<file path="config.mk">
export PLATFORM = asap7
export DESIGN_NAME = uart_link_prober
export DESIGN_NICKNAME = d
export VERILOG_FILES = /design/src/rtl/link_probe_pkg.sv /design/src/rtl/probe_seq_fsm.sv /design/src/rtl/uart_rx.sv /design/src/rtl/uart_tx.sv /design/src/rtl/uart_link_prober.sv
export SDC_FILE = /design/constraint.sdc
export NUM_CORES = 1
export LEC_CHECK = 0
export ABC_AREA = 1
export BUFFER_PORTS_ARGS = -buffer_cell BUFx4_ASAP7_75t_R
export CORE_UTILIZATION = 30
export CORNER = TC
export DETAILED_ROUTE_END_ITERATION = 12
export PLACE_DENSITY = 0.59
export SLEW_MARGIN = 20
export SYNTH_ARGS = -nofsm -noshare
export SYNTH_HDL_FRONTEND = slang
export SYNTH_SLANG_ARGS = --single-unit
</file>
<file path="constraint.sdc">
# times in ps, capacitances in fF
create_clock -name clk -period 420 [get_ports clk]
set_input_delay 84 -clock clk [delete_from_list [all_inputs] [get_ports clk]]
set_output_delay 84 -clock clk [all_outputs]
set_load 1 [all_outputs]
</file>
<file path="src/rtl/link_probe_pkg.sv">
// ----------------------------------------------------------------------------
// link_probe_pkg : shared types and constants for the UART link prober.
// Rev 1.0
// ----------------------------------------------------------------------------
`default_nettype none

package link_probe_pkg;

    localparam int PROBE_W = 8;
    localparam logic [PROBE_W-1:0] REPLY_OFFSET = 8'h01;

    typedef enum logic [2:0] {
        IDLE    = 3'd0,
        SEND    = 3'd1,
        WAIT_RX = 3'd2,
        CHECK   = 3'd3,
        GAP     = 3'd4,
        DONE    = 3'd5
    } state_t;

    function automatic logic [PROBE_W-1:0] sat_inc(input logic [PROBE_W-1:0] v);
        return (v == '1) ? v : v + 1'b1;
    endfunction

endpackage

`default_nettype wire

</file>
<file path="src/rtl/probe_seq_fsm.sv">
// ----------------------------------------------------------------------------
// probe_seq_fsm : probe sequencing, reply timeout and pass/fail scoring.
// Rev 1.0
// ----------------------------------------------------------------------------
`default_nettype none

module probe_seq_fsm
    import link_probe_pkg::*;
#(
    parameter int                 TIMEOUT_CYC = 1_000_000,
    parameter logic [PROBE_W-1:0] FIRST_PROBE = 8'h00
) (
    input  logic               clk,
    input  logic               rst_n,
    input  logic               start_i,
    input  logic [PROBE_W-1:0] count_req_i,
    input  logic               tx_busy_i,
    input  logic               rx_valid_i,
    input  logic [PROBE_W-1:0] rx_data_i,
    output logic               send_o,
    output logic [PROBE_W-1:0] data_o,
    output logic               busy_o,
    output logic               done_o,
    output logic [PROBE_W-1:0] pass_cnt_o,
    output logic [PROBE_W-1:0] fail_cnt_o,
    output logic               timeout_seen_o,
    output logic [PROBE_W-1:0] last_rcvd_o
);

    localparam int TW = $clog2(TIMEOUT_CYC + 1);

    state_t             state_q, state_d;
    logic [PROBE_W-1:0] remaining_q, remaining_d;
    logic [PROBE_W-1:0] probe_q, probe_d;
    logic [TW-1:0]      timer_q, timer_d;
    logic [PROBE_W-1:0] pass_q, pass_d;
    logic [PROBE_W-1:0] fail_q, fail_d;
    logic               to_q, to_d;
    logic [PROBE_W-1:0] last_q, last_d;
    logic               vld_q1, vld_q2;
    logic               reply_evt;
    logic [PROBE_W-1:0] expected;

    // Edge-detect so a held-high valid can only ever score one reply.
    assign reply_evt = vld_q1 & ~vld_q2;
    assign expected  = probe_q + REPLY_OFFSET;

    always_ff @(posedge clk or negedge rst_n) begin
        if (!rst_n) begin
            vld_q1 <= 1'b0;
            vld_q2 <= 1'b0;
        end else begin
            vld_q1 <= rx_valid_i;
            vld_q2 <= vld_q1;
        end
    end

    always_ff @(posedge clk or negedge rst_n) begin
        if (!rst_n) begin
            state_q     <= IDLE;
            remaining_q <= '0;
            probe_q     <= '0;
            timer_q     <= '0;
            pass_q      <= '0;
            fail_q      <= '0;
            to_q        <= 1'b0;
            last_q      <= '0;
        end else begin
            state_q     <= state_d;
            remaining_q <= remaining_d;
            probe_q     <= probe_d;
            timer_q     <= timer_d;
            pass_q      <= pass_d;
            fail_q      <= fail_d;
            to_q        <= to_d;
            last_q      <= last_d;
        end
    end

    always_comb begin
        state_d     = state_q;
        remaining_d = remaining_q;
        probe_d     = probe_q;
        timer_d     = timer_q;
        pass_d      = pass_q;
        fail_d      = fail_q;
        to_d        = to_q;
        last_d      = last_q;
        send_o      = 1'b0;
        unique case (state_q)
            IDLE: begin
                if (start_i) begin
                    remaining_d = count_req_i;
                    probe_d     = FIRST_PROBE;
                    pass_d      = '0;
                    fail_d      = '0;
                    to_d        = 1'b0;
                    state_d     = (count_req_i == '0) ? DONE : SEND;
                end
            end
            SEND: begin
                send_o  = 1'b1;
                timer_d = TW'(TIMEOUT_CYC - 1);
                state_d = WAIT_RX;
            end
            WAIT_RX: begin
                // A reply arriving on the expiry cycle still wins.
                if (reply_evt) begin
                    last_d  = rx_data_i;
                    state_d = CHECK;
                end else if (timer_q == '0) begin
                    fail_d  = sat_inc(fail_q);
                    to_d    = 1'b1;
                    state_d = GAP;
                end else begin
                    timer_d = timer_q - TW'(1);
                end
            end
            CHECK: begin
                if (last_q == expected) begin
                    pass_d = sat_inc(pass_q);
                end else begin
                    fail_d = sat_inc(fail_q);
                end
                state_d = GAP;
            end
            GAP: begin
                if (!tx_busy_i) begin
                    remaining_d = remaining_q - 1'b1;
                    probe_d     = probe_q + 1'b1;
                    state_d     = (remaining_q == 8'd1) ? DONE : SEND;
                end
            end
            DONE: begin
                state_d = IDLE;
            end
            default: begin
                state_d = IDLE;
            end
        endcase
    end

    assign data_o         = probe_q;
    assign busy_o         = (state_q != IDLE) && (state_q != DONE);
    assign done_o         = (state_q == DONE);
    assign pass_cnt_o     = pass_q;
    assign fail_cnt_o     = fail_q;
    assign timeout_seen_o = to_q;
    assign last_rcvd_o    = last_q;

endmodule

`default_nettype wire

</file>
<file path="src/rtl/uart_rx.sv">
// ----------------------------------------------------------------------------
// uart_rx : 8N1 byte receiver; valid_o pulses one cycle per good frame.
// Rev 1.0
// ----------------------------------------------------------------------------
`default_nettype none

module uart_rx #(
    parameter int CLKS_PER_BIT = 868
) (
    input  logic       clk,
    input  logic       rst_n,
    input  logic       rx_i,
    output logic [7:0] data_o,
    output logic       valid_o
);

    localparam int CW = $clog2(CLKS_PER_BIT);
    // Two cycles of the centre offset are already spent in the synchronizer.
    localparam int HALF = (CLKS_PER_BIT / 2 > 2) ? CLKS_PER_BIT / 2 - 2 : 0;

    logic          rx_meta_q, rx_sync_q;
    logic          busy_q, valid_q;
    logic [CW-1:0] clk_cnt_q;
    logic [3:0]    bit_cnt_q;
    logic [7:0]    shift_q, data_q;

    always_ff @(posedge clk or negedge rst_n) begin
        if (!rst_n) begin
            rx_meta_q <= 1'b1;
            rx_sync_q <= 1'b1;
        end else begin
            rx_meta_q <= rx_i;
            rx_sync_q <= rx_meta_q;
        end
    end

    always_ff @(posedge clk or negedge rst_n) begin
        if (!rst_n) begin
            busy_q    <= 1'b0;
            valid_q   <= 1'b0;
            clk_cnt_q <= '0;
            bit_cnt_q <= '0;
            shift_q   <= '0;
            data_q    <= '0;
        end else begin
            valid_q <= 1'b0;
            if (!busy_q) begin
                if (!rx_sync_q) begin
                    busy_q    <= 1'b1;
                    clk_cnt_q <= CW'(HALF);
                    bit_cnt_q <= '0;
                end
            end else if (clk_cnt_q != '0) begin
                clk_cnt_q <= clk_cnt_q - CW'(1);
            end else begin
                clk_cnt_q <= CW'(CLKS_PER_BIT - 1);
                bit_cnt_q <= bit_cnt_q + 4'd1;
                if (bit_cnt_q == 4'd0) begin
                    if (rx_sync_q) begin
                        busy_q <= 1'b0;
                    end
                end else if (bit_cnt_q <= 4'd8) begin
                    shift_q <= {rx_sync_q, shift_q[7:1]};
                end else begin
                    busy_q <= 1'b0;
                    if (rx_sync_q) begin
                        data_q  <= shift_q;
                        valid_q <= 1'b1;
                    end
                end
            end
        end
    end

    assign data_o  = data_q;
    assign valid_o = valid_q;

endmodule

`default_nettype wire

</file>
<file path="src/rtl/uart_tx.sv">
// ----------------------------------------------------------------------------
// uart_tx : 8N1 byte transmitter, line idles high.
// Rev 1.0
// ----------------------------------------------------------------------------
`default_nettype none

module uart_tx #(
    parameter int CLKS_PER_BIT = 868
) (
    input  logic       clk,
    input  logic       rst_n,
    input  logic       send_i,
    input  logic [7:0] data_i,
    output logic       tx_o,
    output logic       busy_o
);

    localparam int CW = $clog2(CLKS_PER_BIT);

    logic [9:0]    shift_q;
    logic [3:0]    bit_cnt_q;
    logic [CW-1:0] clk_cnt_q;
    logic          busy_q;

    always_ff @(posedge clk or negedge rst_n) begin
        if (!rst_n) begin
            shift_q   <= '1;
            bit_cnt_q <= '0;
            clk_cnt_q <= '0;
            busy_q    <= 1'b0;
        end else if (!busy_q) begin
            if (send_i) begin
                shift_q   <= {1'b1, data_i, 1'b0};
                bit_cnt_q <= '0;
                clk_cnt_q <= '0;
                busy_q    <= 1'b1;
            end
        end else if (clk_cnt_q == CW'(CLKS_PER_BIT - 1)) begin
            clk_cnt_q <= '0;
            shift_q   <= {1'b1, shift_q[9:1]};
            if (bit_cnt_q == 4'd9) begin
                busy_q <= 1'b0;
            end else begin
                bit_cnt_q <= bit_cnt_q + 4'd1;
            end
        end else begin
            clk_cnt_q <= clk_cnt_q + CW'(1);
        end
    end

    assign tx_o   = shift_q[0];
    assign busy_o = busy_q;

endmodule

`default_nettype wire

</file>
<file path="src/rtl/uart_link_prober.sv">
// ----------------------------------------------------------------------------
// uart_link_prober : sends probe bytes, expects probe+1 echoes, counts results.
// Rev 1.0
// ----------------------------------------------------------------------------
`default_nettype none

module uart_link_prober
    import link_probe_pkg::*;
#(
    parameter int                 TIMEOUT_CYC  = 1_000_000,
    parameter logic [PROBE_W-1:0] FIRST_PROBE  = 8'h00,
    parameter int                 CLKS_PER_BIT = 868
) (
    input  logic               clk,
    input  logic               rst_n,
    input  logic               start,
    input  logic [PROBE_W-1:0] count_req,
    input  logic               rx,
    output logic               tx,
    output logic               busy,
    output logic               done,
    output logic [PROBE_W-1:0] pass_cnt,
    output logic [PROBE_W-1:0] fail_cnt,
    output logic               timeout_seen,
    output logic [PROBE_W-1:0] last_rcvd
);

    logic               w_send;
    logic [PROBE_W-1:0] w_tx_data;
    logic               w_tx_busy;
    logic               w_rx_valid;
    logic [PROBE_W-1:0] w_rx_data;

    uart_tx #(
        .CLKS_PER_BIT(CLKS_PER_BIT)
    ) u_tx (
        .clk    (clk),
        .rst_n  (rst_n),
        .send_i (w_send),
        .data_i (w_tx_data),
        .tx_o   (tx),
        .busy_o (w_tx_busy)
    );

    uart_rx #(
        .CLKS_PER_BIT(CLKS_PER_BIT)
    ) u_rx (
        .clk     (clk),
        .rst_n   (rst_n),
        .rx_i    (rx),
        .data_o  (w_rx_data),
        .valid_o (w_rx_valid)
    );

    probe_seq_fsm #(
        .TIMEOUT_CYC (TIMEOUT_CYC),
        .FIRST_PROBE (FIRST_PROBE)
    ) u_seq (
        .clk            (clk),
        .rst_n          (rst_n),
        .start_i        (start),
        .count_req_i    (count_req),
        .tx_busy_i      (w_tx_busy),
        .rx_valid_i     (w_rx_valid),
        .rx_data_i      (w_rx_data),
        .send_o         (w_send),
        .data_o         (w_tx_data),
        .busy_o         (busy),
        .done_o         (done),
        .pass_cnt_o     (pass_cnt),
        .fail_cnt_o     (fail_cnt),
        .timeout_seen_o (timeout_seen),
        .last_rcvd_o    (last_rcvd)
    );

endmodule

`default_nettype wire

</file>
### Word-level counts from Yosys, hierarchy flattened

Index checks and enable logic that the tools add are counted.
Widths: inputs -> output; s select.

| storage, ports and cells | value |
|---|---|
| logic and storage cells | 146 |
| bits of input ports | 12 |
| output and inout bits | 28 |
| register bits after elaboration | 125 |

| cells by class | value |
|---|---|
| multiplexer cells | 59 |
| $lt $le $gt $ge | 1 |
| add/sub/neg operators | 9 |
| bitwise logic cells | 5 |
| equality and inequality tests | 25 |
| reduce and logical (&&, ||, !) cells | 25 |

Operators with widths:

| cell | count |
|---|---|
| $mux 10 | 9 |
| $mux 8 | 10 |
| $pmux 8 s2 | 3 |
| $mux 20 | 2 |
| $pmux 20 s2 | 1 |
| $mux 4 | 7 |
| $add 8x1->8 const B | 3 |
| $pmux 8 s3 | 1 |
| $logic_not 20->1 | 1 |
| $ne 2x2->1 const B | 10 |
| $sub 20x1->20 const B | 1 |
| $mux 1 | 18 |
| $mux 3 | 6 |
| $eq 8x8->1 const B | 2 |
| $pmux 3 s5 | 1 |
| $reduce_and 3->1 | 4 |
| $reduce_and 4->1 | 3 |
| $add 10x1->10 const B | 1 |
| $eq 10x10->1 const B | 1 |
| $reduce_and 5->1 | 2 |
| $reduce_bool 10->1 | 1 |
| $reduce_bool 2->1 | 5 |
| $sub 10x1->10 const B | 1 |
| $add 4x1->4 const B | 2 |
| 20 further kinds | 29 |

### Logic depth before layout (Yosys ltp)

Gate-level depths: netlist of the first run.

| depth | value |
|---|---|
| word-level depth | 5 |
| gate-level depth with buffers | 11 |
| gate-level depth less buffers | 11 |

### Hierarchy

A second synthesis of the first run with hierarchy kept.

| unflattened totals | value |
|---|---|
| cells, all modules | 881 |
| area, all modules | 123.843 um^2 |

By module, submodules not included:

| module | instances | area each (um^2) | seq. area each (um^2) | cells each |
|---|---|---|---|---|
| probe_seq_fsm | 1 | 72.171 | 25.019 | 536 |
| uart_rx | 1 | 29.335 | 12.889 | 188 |
| uart_tx | 1 | 22.337 | 9.098 | 157 |

### Worst setup path before layout of the first run

Ideal clock, no wire load.

| path | value |
|---|---|
| kind | reg-to-reg |
| start | reg u_seq.timer_q[0] |
| end | reg u_seq.fail_q[0] (netlist: u_seq.fail_cnt_o[0]) |
| buffers on the path | 0 |
| library setup time | 22.9 ps |
| path slack | 49.8 ps |
| clock period less this slack | 370.2 ps |
| arrival time | 347.3 ps |
| stages on the path, launching flop included | 12 |
| data required time | 397.1 ps |
| cell sequence | DFFASRHQNx1 NAND2x2 NOR2x2 NAND2x2 NOR2x2 NAND3x2 NOR2x2 AOI21x1 NOR2x2 OAI21x1 NOR2x1 NOR2x1 |

| between the ends | value |
|---|---|
| word-level cells in the longest chain between the ends | 3 |

RTL lines:

| item | RTL line | text |
|---|---|---|
| start: declaration | probe_seq_fsm.sv:35 | `logic [TW-1:0] timer_q, timer_d;` |
| start signal: assignment | probe_seq_fsm.sv:72 | `timer_q <= timer_d;` |
| $logic_not 20->1 | probe_seq_fsm.sv:111 | `end else if (timer_q == '0) begin` |
| $ne 2x1->1 (no source line) | n/a |  |
| $reduce_and 5->1 (no source line) | n/a |  |
| end signal: assignment | probe_seq_fsm.sv:74 | `fail_q <= fail_d;` |
| end: declaration | probe_seq_fsm.sv:37 | `logic [PROBE_W-1:0] fail_q, fail_d;` |

No other way between the ends.
A chain may end at the register's enable or synchronous reset.

### Worst setup path in the final report of the first run

| path | value |
|---|---|
| start | reg u_seq.timer_q[0] |
| end | reg u_seq.timer_q[6] |

| between the ends | value |
|---|---|
| word-level cells in the longest chain between the ends | 4 |
| elaborated cells between the ends (all ways) | 7 |
| those cells by class | add/sub (1); eq/ne (1); mux (3); reduce/logical (2) |

RTL lines:

| item | RTL line | text |
|---|---|---|
| $sub 20x1->20 | probe_seq_fsm.sv:116 | `timer_d = timer_q - TW'(1);` |
| $mux 20 | probe_seq_fsm.sv:111 |  |
| $mux 20 | probe_seq_fsm.sv:108 | `if (reply_evt) begin` |
| $pmux 20 s2 | probe_seq_fsm.sv:90 | `unique case (state_q)` |

Several ways; a longest one is shown, not always the timed one. The select of a mux whose other input is x is not followed.

==> results of run 1 <==
-- what timing repair did --
item / CTS / global route
hold buffers: 0 / 1
hold endpoints to repair: 0 / 1
endpoints found under the setup margin: 0 / 0
-- layout by cell type, fill, tap and decap left out, types with 19 or more instances in the layout --
master,synthesis,final
BUFx4,0,40
AND3x1,39,39
TIEHIx1,1,124
AO21x1,72,71
BUFx10,0,21
NAND2x1,100,100
DFFASRHQNx1,124,124
OAI21x1,44,44
OA21x2,19,19
AOI21x1,35,35
AND2x2,19,19
NOR2x1,116,116
INVx1,127,127
-- sequential cells by signal (all words and copies together) (netlist names), 3 cells and up --
signal / cells
u_rx.bit_cnt_q: 4
u_rx.clk_cnt_q: 10
u_rx.data_o: 8
u_rx.shift_q: 8
u_seq.data_o: 8
u_seq.fail_cnt_o: 8
u_seq.last_rcvd_o: 8
u_seq.pass_cnt_o: 8
u_seq.remaining_q: 8
u_seq.state_q: 3
u_seq.timer_q: 20
u_tx.bit_cnt_q: 4
u_tx.clk_cnt_q: 10
u_tx.shift_q: 9
-- layer usage --
| layer | global-route usage [%] | vias to the layer above |
|---|---|---|
| M2 | 13.4 | 4038 |
| M5 | 1.42 | 0 |
| M4 | 1.79 | 39 |
| M3 | 11.1 | 230 |
| M1 | - | 2862 |
| M7 | 0 | - |
| M6 | 0 | 0 |
-- path summary, 6_finish.rpt --
path / start / end / slack (ps) / depth (start not counted)
worst max register to register: u_seq.timer_q[0]$_DFFE_PN0P_ / u_seq.timer_q[6]$_DFFE_PN0P_ / 35 / 11
max in group asynchronous: rst_n / u_seq.remaining_q[6]$_DFFE_PN0P_ / 282 / 2
worst max-delay path: u_seq.timer_q[0]$_DFFE_PN0P_ / u_seq.timer_q[6]$_DFFE_PN0P_ / 35 / 11
min in group clk: rx / u_rx.rx_meta_q$_DFF_PN1_ / 22 / 2
worst min register to register: u_rx.rx_meta_q$_DFF_PN1_ / u_rx.rx_sync_q$_DFF_PN1_ / 46 / 1
worst min-delay path: rst_n / u_tx.bit_cnt_q[1]$_DFFE_PN0P_ / 19 / 1
-- stage by stage --
step	instance area (sq um)	worst slack, ps
after CTS	127	37.4
after global routing	128	14.2
after global placement	122	40.2
after detailed placement	122	32.8
final	128	34.7
after floorplan	114	49.8
-- layout make-up --
| cell class | count | area, sq um | share of cell area, % |
|---|---|---|---|
| tie | 124 | 5.42 | 4.25 |
| multi-input combinational | 539 | 54.2 | 42.5 |
| clock buffer | 21 | 4.18 | 3.28 |
| tap | 140 | 4.08 | 3.20 |
| clock inverter | 11 | 1.40 | 1.10 |
| sequential | 124 | 47.0 | 36.9 |
| timing repair buffer | 56 | 5.63 | 4.41 |
| inverter | 127 | 5.55 | 4.36 |
-- logic make-up (layout without fill, tap and decap cells) --
kind of cell | count (synthesis) | after routing
buffers and inverters | 150 | 215
AO/OA/AOI/OAI | 199 | 199
flip-flops | 124 | 124
other | 1 | 124
XOR/XNOR | 17 | 17
AND/OR/NAND/NOR | 323 | 323
-- where the power goes --
group | internal (mW) | switching (mW)
clock network | 0.223 | 0.167
logic | 0.00400 | 0.0171
registers | 0.216 | 0.000233
-- worst reg2reg max path, stage delays in order, from the launching register on --
cell and delay, ps:
DFFASRHQNx1 79, NAND2x2 30, NOR2x2 22, NAND2x2 26
NOR2x2 24, NAND3x2 23, NOR2x2 20, AOI21x1 33
AO21x2 30, BUFx10 36, NOR2x1 27, AOI21x1 15
-- synth_stat cells (4+ instances only) --
| cell | number |
|---|---|
| OAI22x1 | 8 |
| DFFASRHQNx1 | 124 |
| OR3x1 | 14 |
| OR4x1 | 4 |
| BUFx2 | 19 |
| AOI21x1 | 35 |
| NAND3x1 | 8 |
| INVx1 | 127 |
| AO21x1 | 72 |
| AO32x1 | 14 |
| AO22x1 | 4 |
| XOR2x2 | 14 |
| NOR2x1 | 116 |
| AND4x1 | 5 |
| NAND2x1 | 100 |
| AND2x2 | 19 |
| AND3x1 | 39 |
| NOR3x1 | 4 |
| NAND2x2 | 4 |
| OA21x2 | 19 |
| NOR2x2 | 5 |
| OAI21x1 | 44 |
==> metrics.md, run 1 <==
| Metric | Value |
|---|---|
| GRT Util Overall | 5.68% |
| Vias in the first global route | 6746 |
| Clock sinks | 124 |
| Syn Area/Cell | 0.133 sq um |
| IO buf count | 39 |
| M2 WL | 797 um |
| Distinct cells, synth | 32 |
| Drt pass-1 iters | 4 |
| Layout fillers | 1744 |
| Number of max-cap violations | 0 |
| Wire per inst | 1.69 um |
| Fraction of layout cells with a size suffix above 1 | 15.6% |
| Largest net degree at the start of global routing | 46 |
| Simple-gate share of the synthesized area | 27.9% |
| Fin crit period | 385 ps |
| Initial DRC Count | 195 |
| Post-synthesis xor/xnor area fraction | 2.51% |
| Initial Util | 30.3% |
| Area share of the largest cell type after synthesis | 43.3% |
| Area Growth Syn to Fin | 17.4% |
| Fmax | 2600 MHz |
| Max Root-Sink Buffers | 2 |
| CP startpoint kind | flip-flop |
| # rows | 70 |
| Number of inserted diodes | 0 |
| M3 WL | 955 um |
| Drt drc | 0 |
| Fraction of the mapped netlist area in compound gates | 19.5% |
| CP max stage delay | 79 ps |
| Maximum fanout along the worst path | 40 |
| Placed insts | 1109 |
| Ports | 40 |
| Endpoints failing setup | 0 |
| Worst-Margin Slew | 139 ps |
| Num CTS Buffers | 17 |
| RSZ-0062 raised after global routing | no |
| Final HPWL DP | 1420 um |
| Skew-Pair Late Insertion Delay | 86 ps |
| Die area | 442 sq um |
| Mapped Cells | 814 |
| Final core occ | 35.6% |
| Layout Cells excl Fill | 1142 |
| Register bit total from synthesis | 124 |
| Die width | 21.0 um |
| Adder-cell share of the synthesized area | 0% |
| Critical path's top delay family | simple AND/OR/NAND/NOR gates |
| Routed vias | 7169 |
| CP dominant cell by count | NOR2x2 |
| Post_cts resized | 0 |
| Critical path class | reg -> reg |
| Largest family of logic cells by synthesized area | simple AND/OR/NAND/NOR gates |
| Top sig layer | M5 |
| Hold WC Path Type | in -> async |
| Synth Cell Area | 109 sq um |
| Main area contributors after synthesis | DFFASRHQNx1 43%, NOR2x1 9.3%, NAND2x1 8.1% |
| Yosys top cell by area | DFFASRHQNx1 |
| Final Wtd Congestion | 0.534 |
| Final ANT Viol Nets | 0 |
| CTS clk-pin slew, worst paths | 16 ps |
| Critical-path cell list | NAND2x2, NOR2x2, NAND2x2, NOR2x2, NAND3x2, NOR2x2, AOI21x1, AO21x2, BUFx10, NOR2x1, AOI21x1 |
| WHS | 19.4 ps |
| Worst Path Required | 485 ps |
| Synth Warn # | 1 |
| Core area | 358 sq um |
| Crit path arrival time | 450 ps |
| First-pass GRT wire length | 3260 um |
| Final wirelength | 1930 um |
| Final Max Slew Viols | 0 |
| Cell Pwr Density | 4930 nW/um^2 |
| Final Skew | 6.80 ps |
| Clock root buffer | BUFx4 |
| Asr flop ratio synth | 100% |
| Seq/Total Area, Yosys | 43.3% |
| WL M4 | 139 um |
| Setup_tns | 0 ps |
| Final nets | 1001 |
| H-tree depth | 4 |
| Relative slew slack | 56.5% |
| Drt via density | 6.28 |
| Hold Violations, Final | 0 |
| Leakage | 108 nW |
| WP buf/inv | 1 |
| Die height | 21.0 um |
| Gr ovfl total | 0 |
| Post-CTS setup buffers | 0 |
| CTS tree | done |
| Status | finished, final reports clean |
| CP max stage cell | DFFASRHQNx1 |
| Worst vdd ir | 2.01 mV |
| Final period util | 91.7% |
| Power, Total | 0.628 mW |
| Crit path capture type | flip-flop |
| Primary FF master, synth | DFFASRHQNx1 |
(Power assumes the default switching activity.)
==> run 2, diff against run 1 <==
--- a/config.mk
+++ b/config.mk
@@ -6,10 +6,11 @@
 export NUM_CORES = 1
 export LEC_CHECK = 0
 export ABC_AREA = 1
-export BUFFER_PORTS_ARGS = -buffer_cell BUFx4_ASAP7_75t_R
+export BUFFER_PORTS_ARGS = -buffer_cell BUFx2_ASAP7_75t_R
 export CORE_UTILIZATION = 30
 export CORNER = TC
 export DETAILED_ROUTE_END_ITERATION = 12
+export MAX_ROUTING_LAYER = M5
 export PLACE_DENSITY = 0.59
 export SLEW_MARGIN = 20
 export SYNTH_ARGS = -nofsm -noshare
==> run 2 against run 1 <==
Against the previous run: core utilization decreased by 0.41 points; register-to-register slack got worse by 15 ps; via count increased by 0.56%; final cell count decreased by 0.18%; critical endpoint is now u_seq.timer_q[12]$_DFFE_PN0P_.
==> metrics.md, run 2 (synthesis gave the netlist of run 1 again) <==
| Metric | Value |
|---|---|
| Final ANT Viol Nets | 0 (unchanged) |
| Clock root buffer | BUFx4 |
| Most frequent cells in the layout | 127 x INVx1, 124 x DFFASRHQNx1, 124 x TIEHIx1, 116 x NOR2x1, 100 x NAND2x1 |
| Maximum fanout along the worst path | 40 (unchanged) |
| M2 WL | 840 um (+5.4%) |
| Relative slew slack | 50.8% (-5.7 points) |
| Fmax | 2500 MHz (-3.6%) |
| Initial DRC Count | 126 (-35%) |
| WL M4 | 117 um (-16%) |
| Reg-to-reg setup timing slack | 20 ps (-15 ps) |
| Vias in the first global route | 6529 (-3.2%) |
| Ports | 40 (unchanged) |
| Max reg flops | 20 (unchanged) |
| First-pass GRT wire length | 3170 um (-2.7%) |
| CP startpoint kind | flip-flop |
| Gr ovfl total | 0 (unchanged) |
| Final wirelength | 1940 um (+0.52%) |
| Setup_tns | 0 ps (unchanged) |
| Routed vias | 7209 (+0.56%) |
| Status | finished, final reports clean |
| R2R Path Start | u_seq.timer_q[0]$_DFFE_PN0P_ |
| Final worst setup slack | 20.1 ps (-14.6 ps) |
| M3 WL | 944 um (-1.2%) |
| Wire per inst | 1.70 um (+0.70%) |
| Setup crit start | u_seq.timer_q[0]$_DFFE_PN0P_ |
| Die width | 21.0 um (unchanged) |
| Worst Path Required | 483 ps (about the same) |
| Hold Violations, Final | 0 (unchanged) |
| Final Skew | 6.55 ps (-0.251 ps) |
| Skew-Pair Late Insertion Delay | 87 ps (about the same) |
| RSZ-0062 raised after global routing | no |
| Most flop-heavy register | u_seq.timer_q |
| Endpoints failing setup | 0 (unchanged) |
| Max Root-Sink Buffers | 2 (unchanged) |
| Clock sinks | 124 (unchanged) |
| Final Max Slew Viols | 0 (unchanged) |
| Final nets | 999 (-0.20%) |
| Worst R2R Path Depth | 11 (unchanged) |
| Die height | 21.0 um (unchanged) |
| Worst slack at placement | 31.5 ps (-1.33 ps) |
| Most common cell after layout, fill and taps aside | INVx1 |
| Crit path capture type | flip-flop |
| GRT Util Overall | 7.31% (+1.6 points) |
| # rows | 70 (unchanged) |
| Core area | 358 sq um (unchanged) |
| Initial Util | 30.3% (unchanged) |
| CTS tree | done |
| Cell Pwr Density | 4800 nW/um^2 (-2.5%) |
| Crit path arrival time | 463 ps (+13 ps) |
| Fraction of layout cells with a size suffix above 1 | 15.4% (-0.17 points) |
| Layout fillers | 1732 (-0.69%) |
| Worst-Margin Slew | 157 ps (+18.2 ps) |
| Top sig layer | M5 |
| Largest net degree at the start of global routing | 61 (+33%) |
| CTS clk-pin slew, worst paths | 16 ps (about the same) |
| Leakage | 104 nW (-4.0%) |
| Area Growth Syn to Fin | 16.0% |
| Num CTS Buffers | 17 (unchanged) |
| IO buf count | 39 (unchanged) |
| Crit path to | u_seq.timer_q[12]$_DFFE_PN0P_ |
| Critical path class | reg -> reg |
| Final HPWL DP | 1410 um (-0.60%) |
| Regs by FF count | u_seq.timer_q x20, u_rx.clk_cnt_q x10, u_tx.clk_cnt_q x10 |
| Worst vdd ir | 2.23 mV (+11%) |
| Final period util | 95.2% (+3.5 points) |
| Drt via density | 6.32 (+0.73%) |
| Fin crit period | 400 ps (+14.6 ps) |
| Die area | 442 sq um (unchanged) |
| Final Wtd Congestion | 0.569 (+6.5%) |
| Hold WC Path Type | in -> reg |
| Post-CTS setup buffers | 0 (unchanged) |
| FF-to-FF End | u_seq.timer_q[12]$_DFFE_PN0P_ |
| Number of max-cap violations | 0 (unchanged) |
| Drt pass-1 iters | 3 (-1) |
| H-tree depth | 4 (unchanged) |
| Number of inserted diodes | 0 (unchanged) |
| Drt drc | 0 (unchanged) |
run 2: cell types whose count changed in the layout (fill, tap and decap cells not counted), sizes merged:
| cell | change |
|---|---|
| INV | +1 |
| BUF | -4 |
| CKINVDC | +1 |
run 2: repair_timing:
action	CTS	global route
hold buffers	1	0
resized for setup	0	0
endpoints found under the setup margin	0	0
endpoints found under the hold margin	1	0
run 2: how the worst min path moves through the flow:
stage / start / endpoint / slack (ps) / cells after the start
floorplan: u_rx.rx_meta_q$_DFF_PN1_ / u_rx.rx_sync_q$_DFF_PN1_ / 47 / 1
global placement: u_rx.valid_o$_DFF_PN0_ / u_seq.vld_q1$_DFF_PN0_ / 47 / 1
detailed placement: u_rx.valid_o$_DFF_PN0_ / u_seq.vld_q1$_DFF_PN0_ / 47 / 1
CTS: rx / u_rx.rx_meta_q$_DFF_PN1_ / 12 / 2
global route: rx / u_rx.rx_meta_q$_DFF_PN1_ / 9 / 2
finish: rx / u_rx.rx_meta_q$_DFF_PN1_ / 15 / 2
run 2: through the flow:
| stage | instance area, sq um | instances | hold slack, ps | power [mW] | util, % |
|---|---|---|---|---|---|
| 2_1_floorplan | 114 | 937 | 46.6 | 0.231 | - |
| 3_3_place_gp | 121 | 1107 | 46.9 | 0.242 | 33.7 |
| 3_5_place_dp | 121 | 1107 | 47.1 | 0.242 | 33.7 |
| 4_1_cts | 126 | 1140 | 12.2 | 0.612 | 35.2 |
| 5_1_grt | 126 | 1140 | 8.92 | 0.626 | 35.2 |
| 6_report | 126 | 1140 | 15.4 | 0.605 | 35.2 |
run 2: routing by layer:
metal  vias to the layer above  GRT usage (%)
M5                           0           1.52
M6                           0              -
M1                        2858              -
M3                         187           10.8
M4                          43           1.87
M2                        4121           13.3
M7                           -              -
run 2: area by class of cell:
class	count	area (sq um)	area share, %
clock inverter	13	1.75	1.39
timing repair buffer	54	4.34	3.45
tie	124	5.42	4.30
tap	140	4.08	3.24
sequential	124	47.0	37.3
clock buffer	19	3.65	2.89
multi-input combinational	539	54.2	43.0
inverter	127	5.55	4.41
run 2: power breakdown:
group          internal, mW  switching (mW)  total [mW]
sequential            0.216        0.000234       0.217
combinational       0.00290          0.0170      0.0200
clock                 0.197           0.172       0.369
run 2: critical path, stage by stage, from the launching register on:
cell,delay [ps]
DFFASRHQNx1,79
NAND2x2,29
NOR2x2,22
NAND2x2,25
NOR2x2,24
NAND3x2,23
NOR2x2,20
AOI21x1,33
AO21x2,30
BUFx10,30
NOR2x1,24
AOI21x1,15
==> run 3, diff against run 2 <==
--- a/config.mk
+++ b/config.mk
@@ -5,7 +5,6 @@
 export SDC_FILE = /design/constraint.sdc
 export NUM_CORES = 1
 export LEC_CHECK = 0
-export ABC_AREA = 1
 export BUFFER_PORTS_ARGS = -buffer_cell BUFx2_ASAP7_75t_R
 export CORE_UTILIZATION = 30
 export CORNER = TC
==> run 3 against run 2 <==
Against the previous run: combinational power increased to 22 times the previous value; count of clock-buffer cells in the layout increased by 6; setup slack improved by 19 ps; register-to-register slack improved by 19 ps; final area decreased by 5.2%; total power increased by 98%; core utilization increased by 0.15 points; final cell count decreased by 8.1%; sequential cell count unchanged; routed wire length increased by 1.8%; maximum frequency increased by 4.9%.
==> metrics.md, run 3 <==
| Metric | Value |
|---|---|
| Setup_tns | 0 ps (unchanged) |
| Main area contributors after synthesis | DFFASRHQNx1 46%, AO21x1 5.1%, OAI21x1 4.5% |
| Die area | 418 sq um (-5.4%) |
| Post-synthesis xor/xnor area fraction | 2.21% (-0.30 points) |
| First-pass GRT wire length | 3240 um (+2.2%) |
| Hold Violations, Final | 0 (unchanged) |
| Core area | 338 sq um (-5.6%) |
| Asr flop ratio synth | 100% (unchanged) |
| Critical path class | reg -> reg |
| Layout fillers | 1669 (-3.6%) |
| Post_cts resized | 0 (unchanged) |
| Ports | 40 (unchanged) |
| Area share of the largest cell type after synthesis | 46.0% (+2.7 points) |
| # rows | 68 (-2.9%) |
| R2R Path Start | u_seq.data_o[2]$_DFFE_PN0P_ |
| Worst vdd ir | 3.30 mV (+48%) |
| Layout Cells excl Fill | 1048 (-8.1%) |
| Final period util | 90.8% (-4.4 points) |
| Crit path capture type | flip-flop |
| Clock sinks | 124 (unchanged) |
| Area of the multi-input gates | 48.7 sq um (-10%) |
| Die width | 20.5 um (-2.7%) |
| Mapped Cells | 721 (-11%) |
| Fraction of the mapped netlist area in compound gates | 23.2% (+3.6 points) |
| Top-count cell post-synth | DFFASRHQNx1 |
| Register bit total from synthesis | 124 (unchanged) |
| Cell Pwr Density | 10000 nW/um^2 (+110%) |
| Worst slack at placement | 39.3 ps (+7.79 ps) |
| Wire per inst | 1.88 um (+11%) |
| IO buf count | 39 (unchanged) |
| Yosys top cell by area | DFFASRHQNx1 |
| Primary FF master, synth | DFFASRHQNx1 |
| Top post-synthesis cells by count | 124 x DFFASRHQNx1, 86 x INVx1, 59 x AO21x1 |
| GRT Util Overall | 7.85% (+0.54 points) |
| Drt drc | 0 (unchanged) |
| Setup crit start | u_seq.data_o[2]$_DFFE_PN0P_ |
| Relative slew slack | 53.9% (+3.1 points) |
| Crit path arrival time | 442 ps (-21 ps) |
| Leakage | 92.5 nW (-11%) |
| Area Growth Syn to Fin | 16.9% |
| Gr ovfl total | 0 (unchanged) |
| Maximum fanout along the worst path | 9 (-78%) |
| Distinct cells, synth | 39 (+22%) |
| RSZ-0062 raised after global routing | no |
| Syn Area/Cell | 0.142 sq um (+6.2%) |
| Hold WC Path Type | in -> async |
| H-tree depth | 4 (unchanged) |
| CP startpoint kind | flip-flop |
| Final worst setup slack | 38.7 ps (+18.6 ps) |
| Adder-cell share of the synthesized area | 0% (unchanged) |
| Die height | 20.5 um (-2.7%) |
| Fin crit period | 381 ps (-18.6 ps) |
| Placed insts | 1015 (-8.3%) |
| Most frequent cells in the layout | 124 x DFFASRHQNx1, 124 x TIEHIx1, 86 x INVx1, 59 x AO21x1, 48 x NAND2x1 |
| Final HPWL DP | 1420 um (+0.18%) |
| Max Root-Sink Buffers | 2 (unchanged) |
| Worst-Margin Slew | 148 ps (-9.77 ps) |
| Number of max-cap violations | 0 (unchanged) |
| Max reg flops | 20 (unchanged) |
| Worst Path Required | 481 ps (-2 ps) |
| Most flop-heavy register | u_seq.timer_q |
| Final wirelength | 1970 um (+1.8%) |
| Sequential cell area | 47.0 sq um (unchanged) |
| Routed vias | 7094 (-1.6%) |
| Num CTS Buffers | 17 (unchanged) |
| Simple-gate share of the synthesized area | 22.3% (-5.6 points) |
| Seq/Total Area, Yosys | 46.0% (+2.7 points) |
| Largest net degree at the start of global routing | 41 (-33%) |
| Final ANT Viol Nets | 0 (unchanged) |
| CP max stage cell | OR5x1 |
| Clock root buffer | BUFx4 |
| Largest family of logic cells by synthesized area | compound AO/OA/AOI/OAI gates |
| Status | finished, final reports clean |
| CP max stage delay | 79 ps (about the same) |
| Post-CTS setup buffers | 0 (unchanged) |
| Drt pass-1 iters | 3 (unchanged) |
| WHS | 14.5 ps (-0.930 ps) |
| Synth Warn # | 1 (unchanged) |
| Final Wtd Congestion | 0.631 (+11%) |
| Number of inserted diodes | 0 (unchanged) |
| Final Max Slew Viols | 0 (unchanged) |
| Final Skew | 5.96 ps (-0.584 ps) |
| Regs by FF count | u_seq.timer_q x20, u_rx.clk_cnt_q x10, u_tx.clk_cnt_q x10 |
| Skew-Pair Late Insertion Delay | 85 ps (-2 ps) |
| Vias in the first global route | 6420 (-1.7%) |
| CTS tree | done |
| Fraction of layout cells with a size suffix above 1 | 24.3% (+8.9 points) |
| Fmax | 2620 MHz (+4.9%) |
| Endpoints failing setup | 0 (unchanged) |
| Critical-path cell list | OR5x1, OR3x2, XNOR2x1, AND2x4, AND3x1, OR2x2, OAI21x1 |
| Drt via density | 6.77 (+7.0%) |
| CTS clk-pin slew, worst paths | 15 ps (about the same) |
| Final nets | 911 (-8.8%) |
| Initial Util | 30.2% (-0.11 points) |
| Initial DRC Count | 152 (+21%) |
| Synth Cell Area | 102 sq um (-6.0%) |
run 3: cell types whose count changed in the layout (fill, tap and decap cells not counted), moves of 9 or more:
| cell | delta |
|---|---|
| NOR2x1 | -87 |
| NAND2x1 | -52 |
| INVx1 | -41 |
| AND2x2 | +22 |
| OA21x2 | +20 |
| OR3x1 | +17 |
| BUFx3 | +14 |
| OR2x2 | +13 |
| AO21x1 | -12 |
| XOR2x2 | -11 |
| AND5x1 | +10 |
| OA211x2 | +10 |
| OR4x1 | +9 |
run 3: worst max-delay path: cells and delay by family, from the launching register on:
| family | cells | cell delay [ps] |
|---|---|---|
| simple gates | 5 | 239 |
| compound gates | 1 | 14 |
| flops | 1 | 76 |
| xor+xnor | 1 | 26 |
run 3: through the flow:
stage                     util [%]  power (mW)  instance area (sq um)
after floorplan                  -       0.765                    108
after global placement        33.8       0.835                    114
after detailed placement      33.8       0.838                    114
after CTS                     35.3        1.21                    119
after global routing          35.3        1.25                    119
final                         35.3        1.20                    119
run 3: timing repair:
| item | in CTS | in global routing |
|---|---|---|
| hold buffers | 1 | 0 |
| setup endpoints to repair | 0 | 0 |
| endpoints found under the hold margin | 1 | 0 |
run 3: kinds of logic after synthesis:
group	Yosys count
DFF	124
other	1
buffers and inverters	118
AOI/OAI and AO/OA	217
xor gates and xnor gates	14
and+or+nand+nor	247
run 3: final timing paths:
path,to,slack (ps),cells past startpoint
hold reg to reg,u_rx.rx_sync_q$_DFF_PN1_,41,1
hold / removal,u_seq.fail_cnt_o[4]$_DFFE_PN0P_,14,1
setup / recovery,u_seq.pass_cnt_o[0]$_DFFE_PN0P_,39,7
min in group clk,u_rx.rx_meta_q$_DFF_PN1_,19,2
max in group asynchronous,u_tx.shift_q[5]$_DFFE_PN1P_,285,2
setup reg to reg,u_seq.pass_cnt_o[0]$_DFFE_PN0P_,39,7
run 3: final cells by class:
type	count	share of cell area (%)
Sequential cell	124	39.4
Tap cell	136	3.32
Clock buffer	25	3.61
Clock inverter	7	0.720
Timing Repair Buffer	66	4.41
Multi-Input combinational cell	478	40.8
Tie cell	124	4.54
Inverter	88	3.26
run 3: power breakdown:
part / switching [mW] / leakage, nW / internal [mW]
sequential: 0.0630 / 19.7 / 0.328
combinational: 0.256 / 65.8 / 0.186
clock: 0.151 / 7.01 / 0.214
run 3: per-layer routing:
metal  part of all wire (%)  global-route usage (%)  vias up  wire (um)
M1                        -                       -     2733          -
M2                       42                    14.7     4090        838
M3                       49                    11.6      229        972
M4                      6.2                    1.67       42        123
M5                      1.9                    1.59        0         38
M6                        0                       -        0          0
M7                        0                       -        -          0
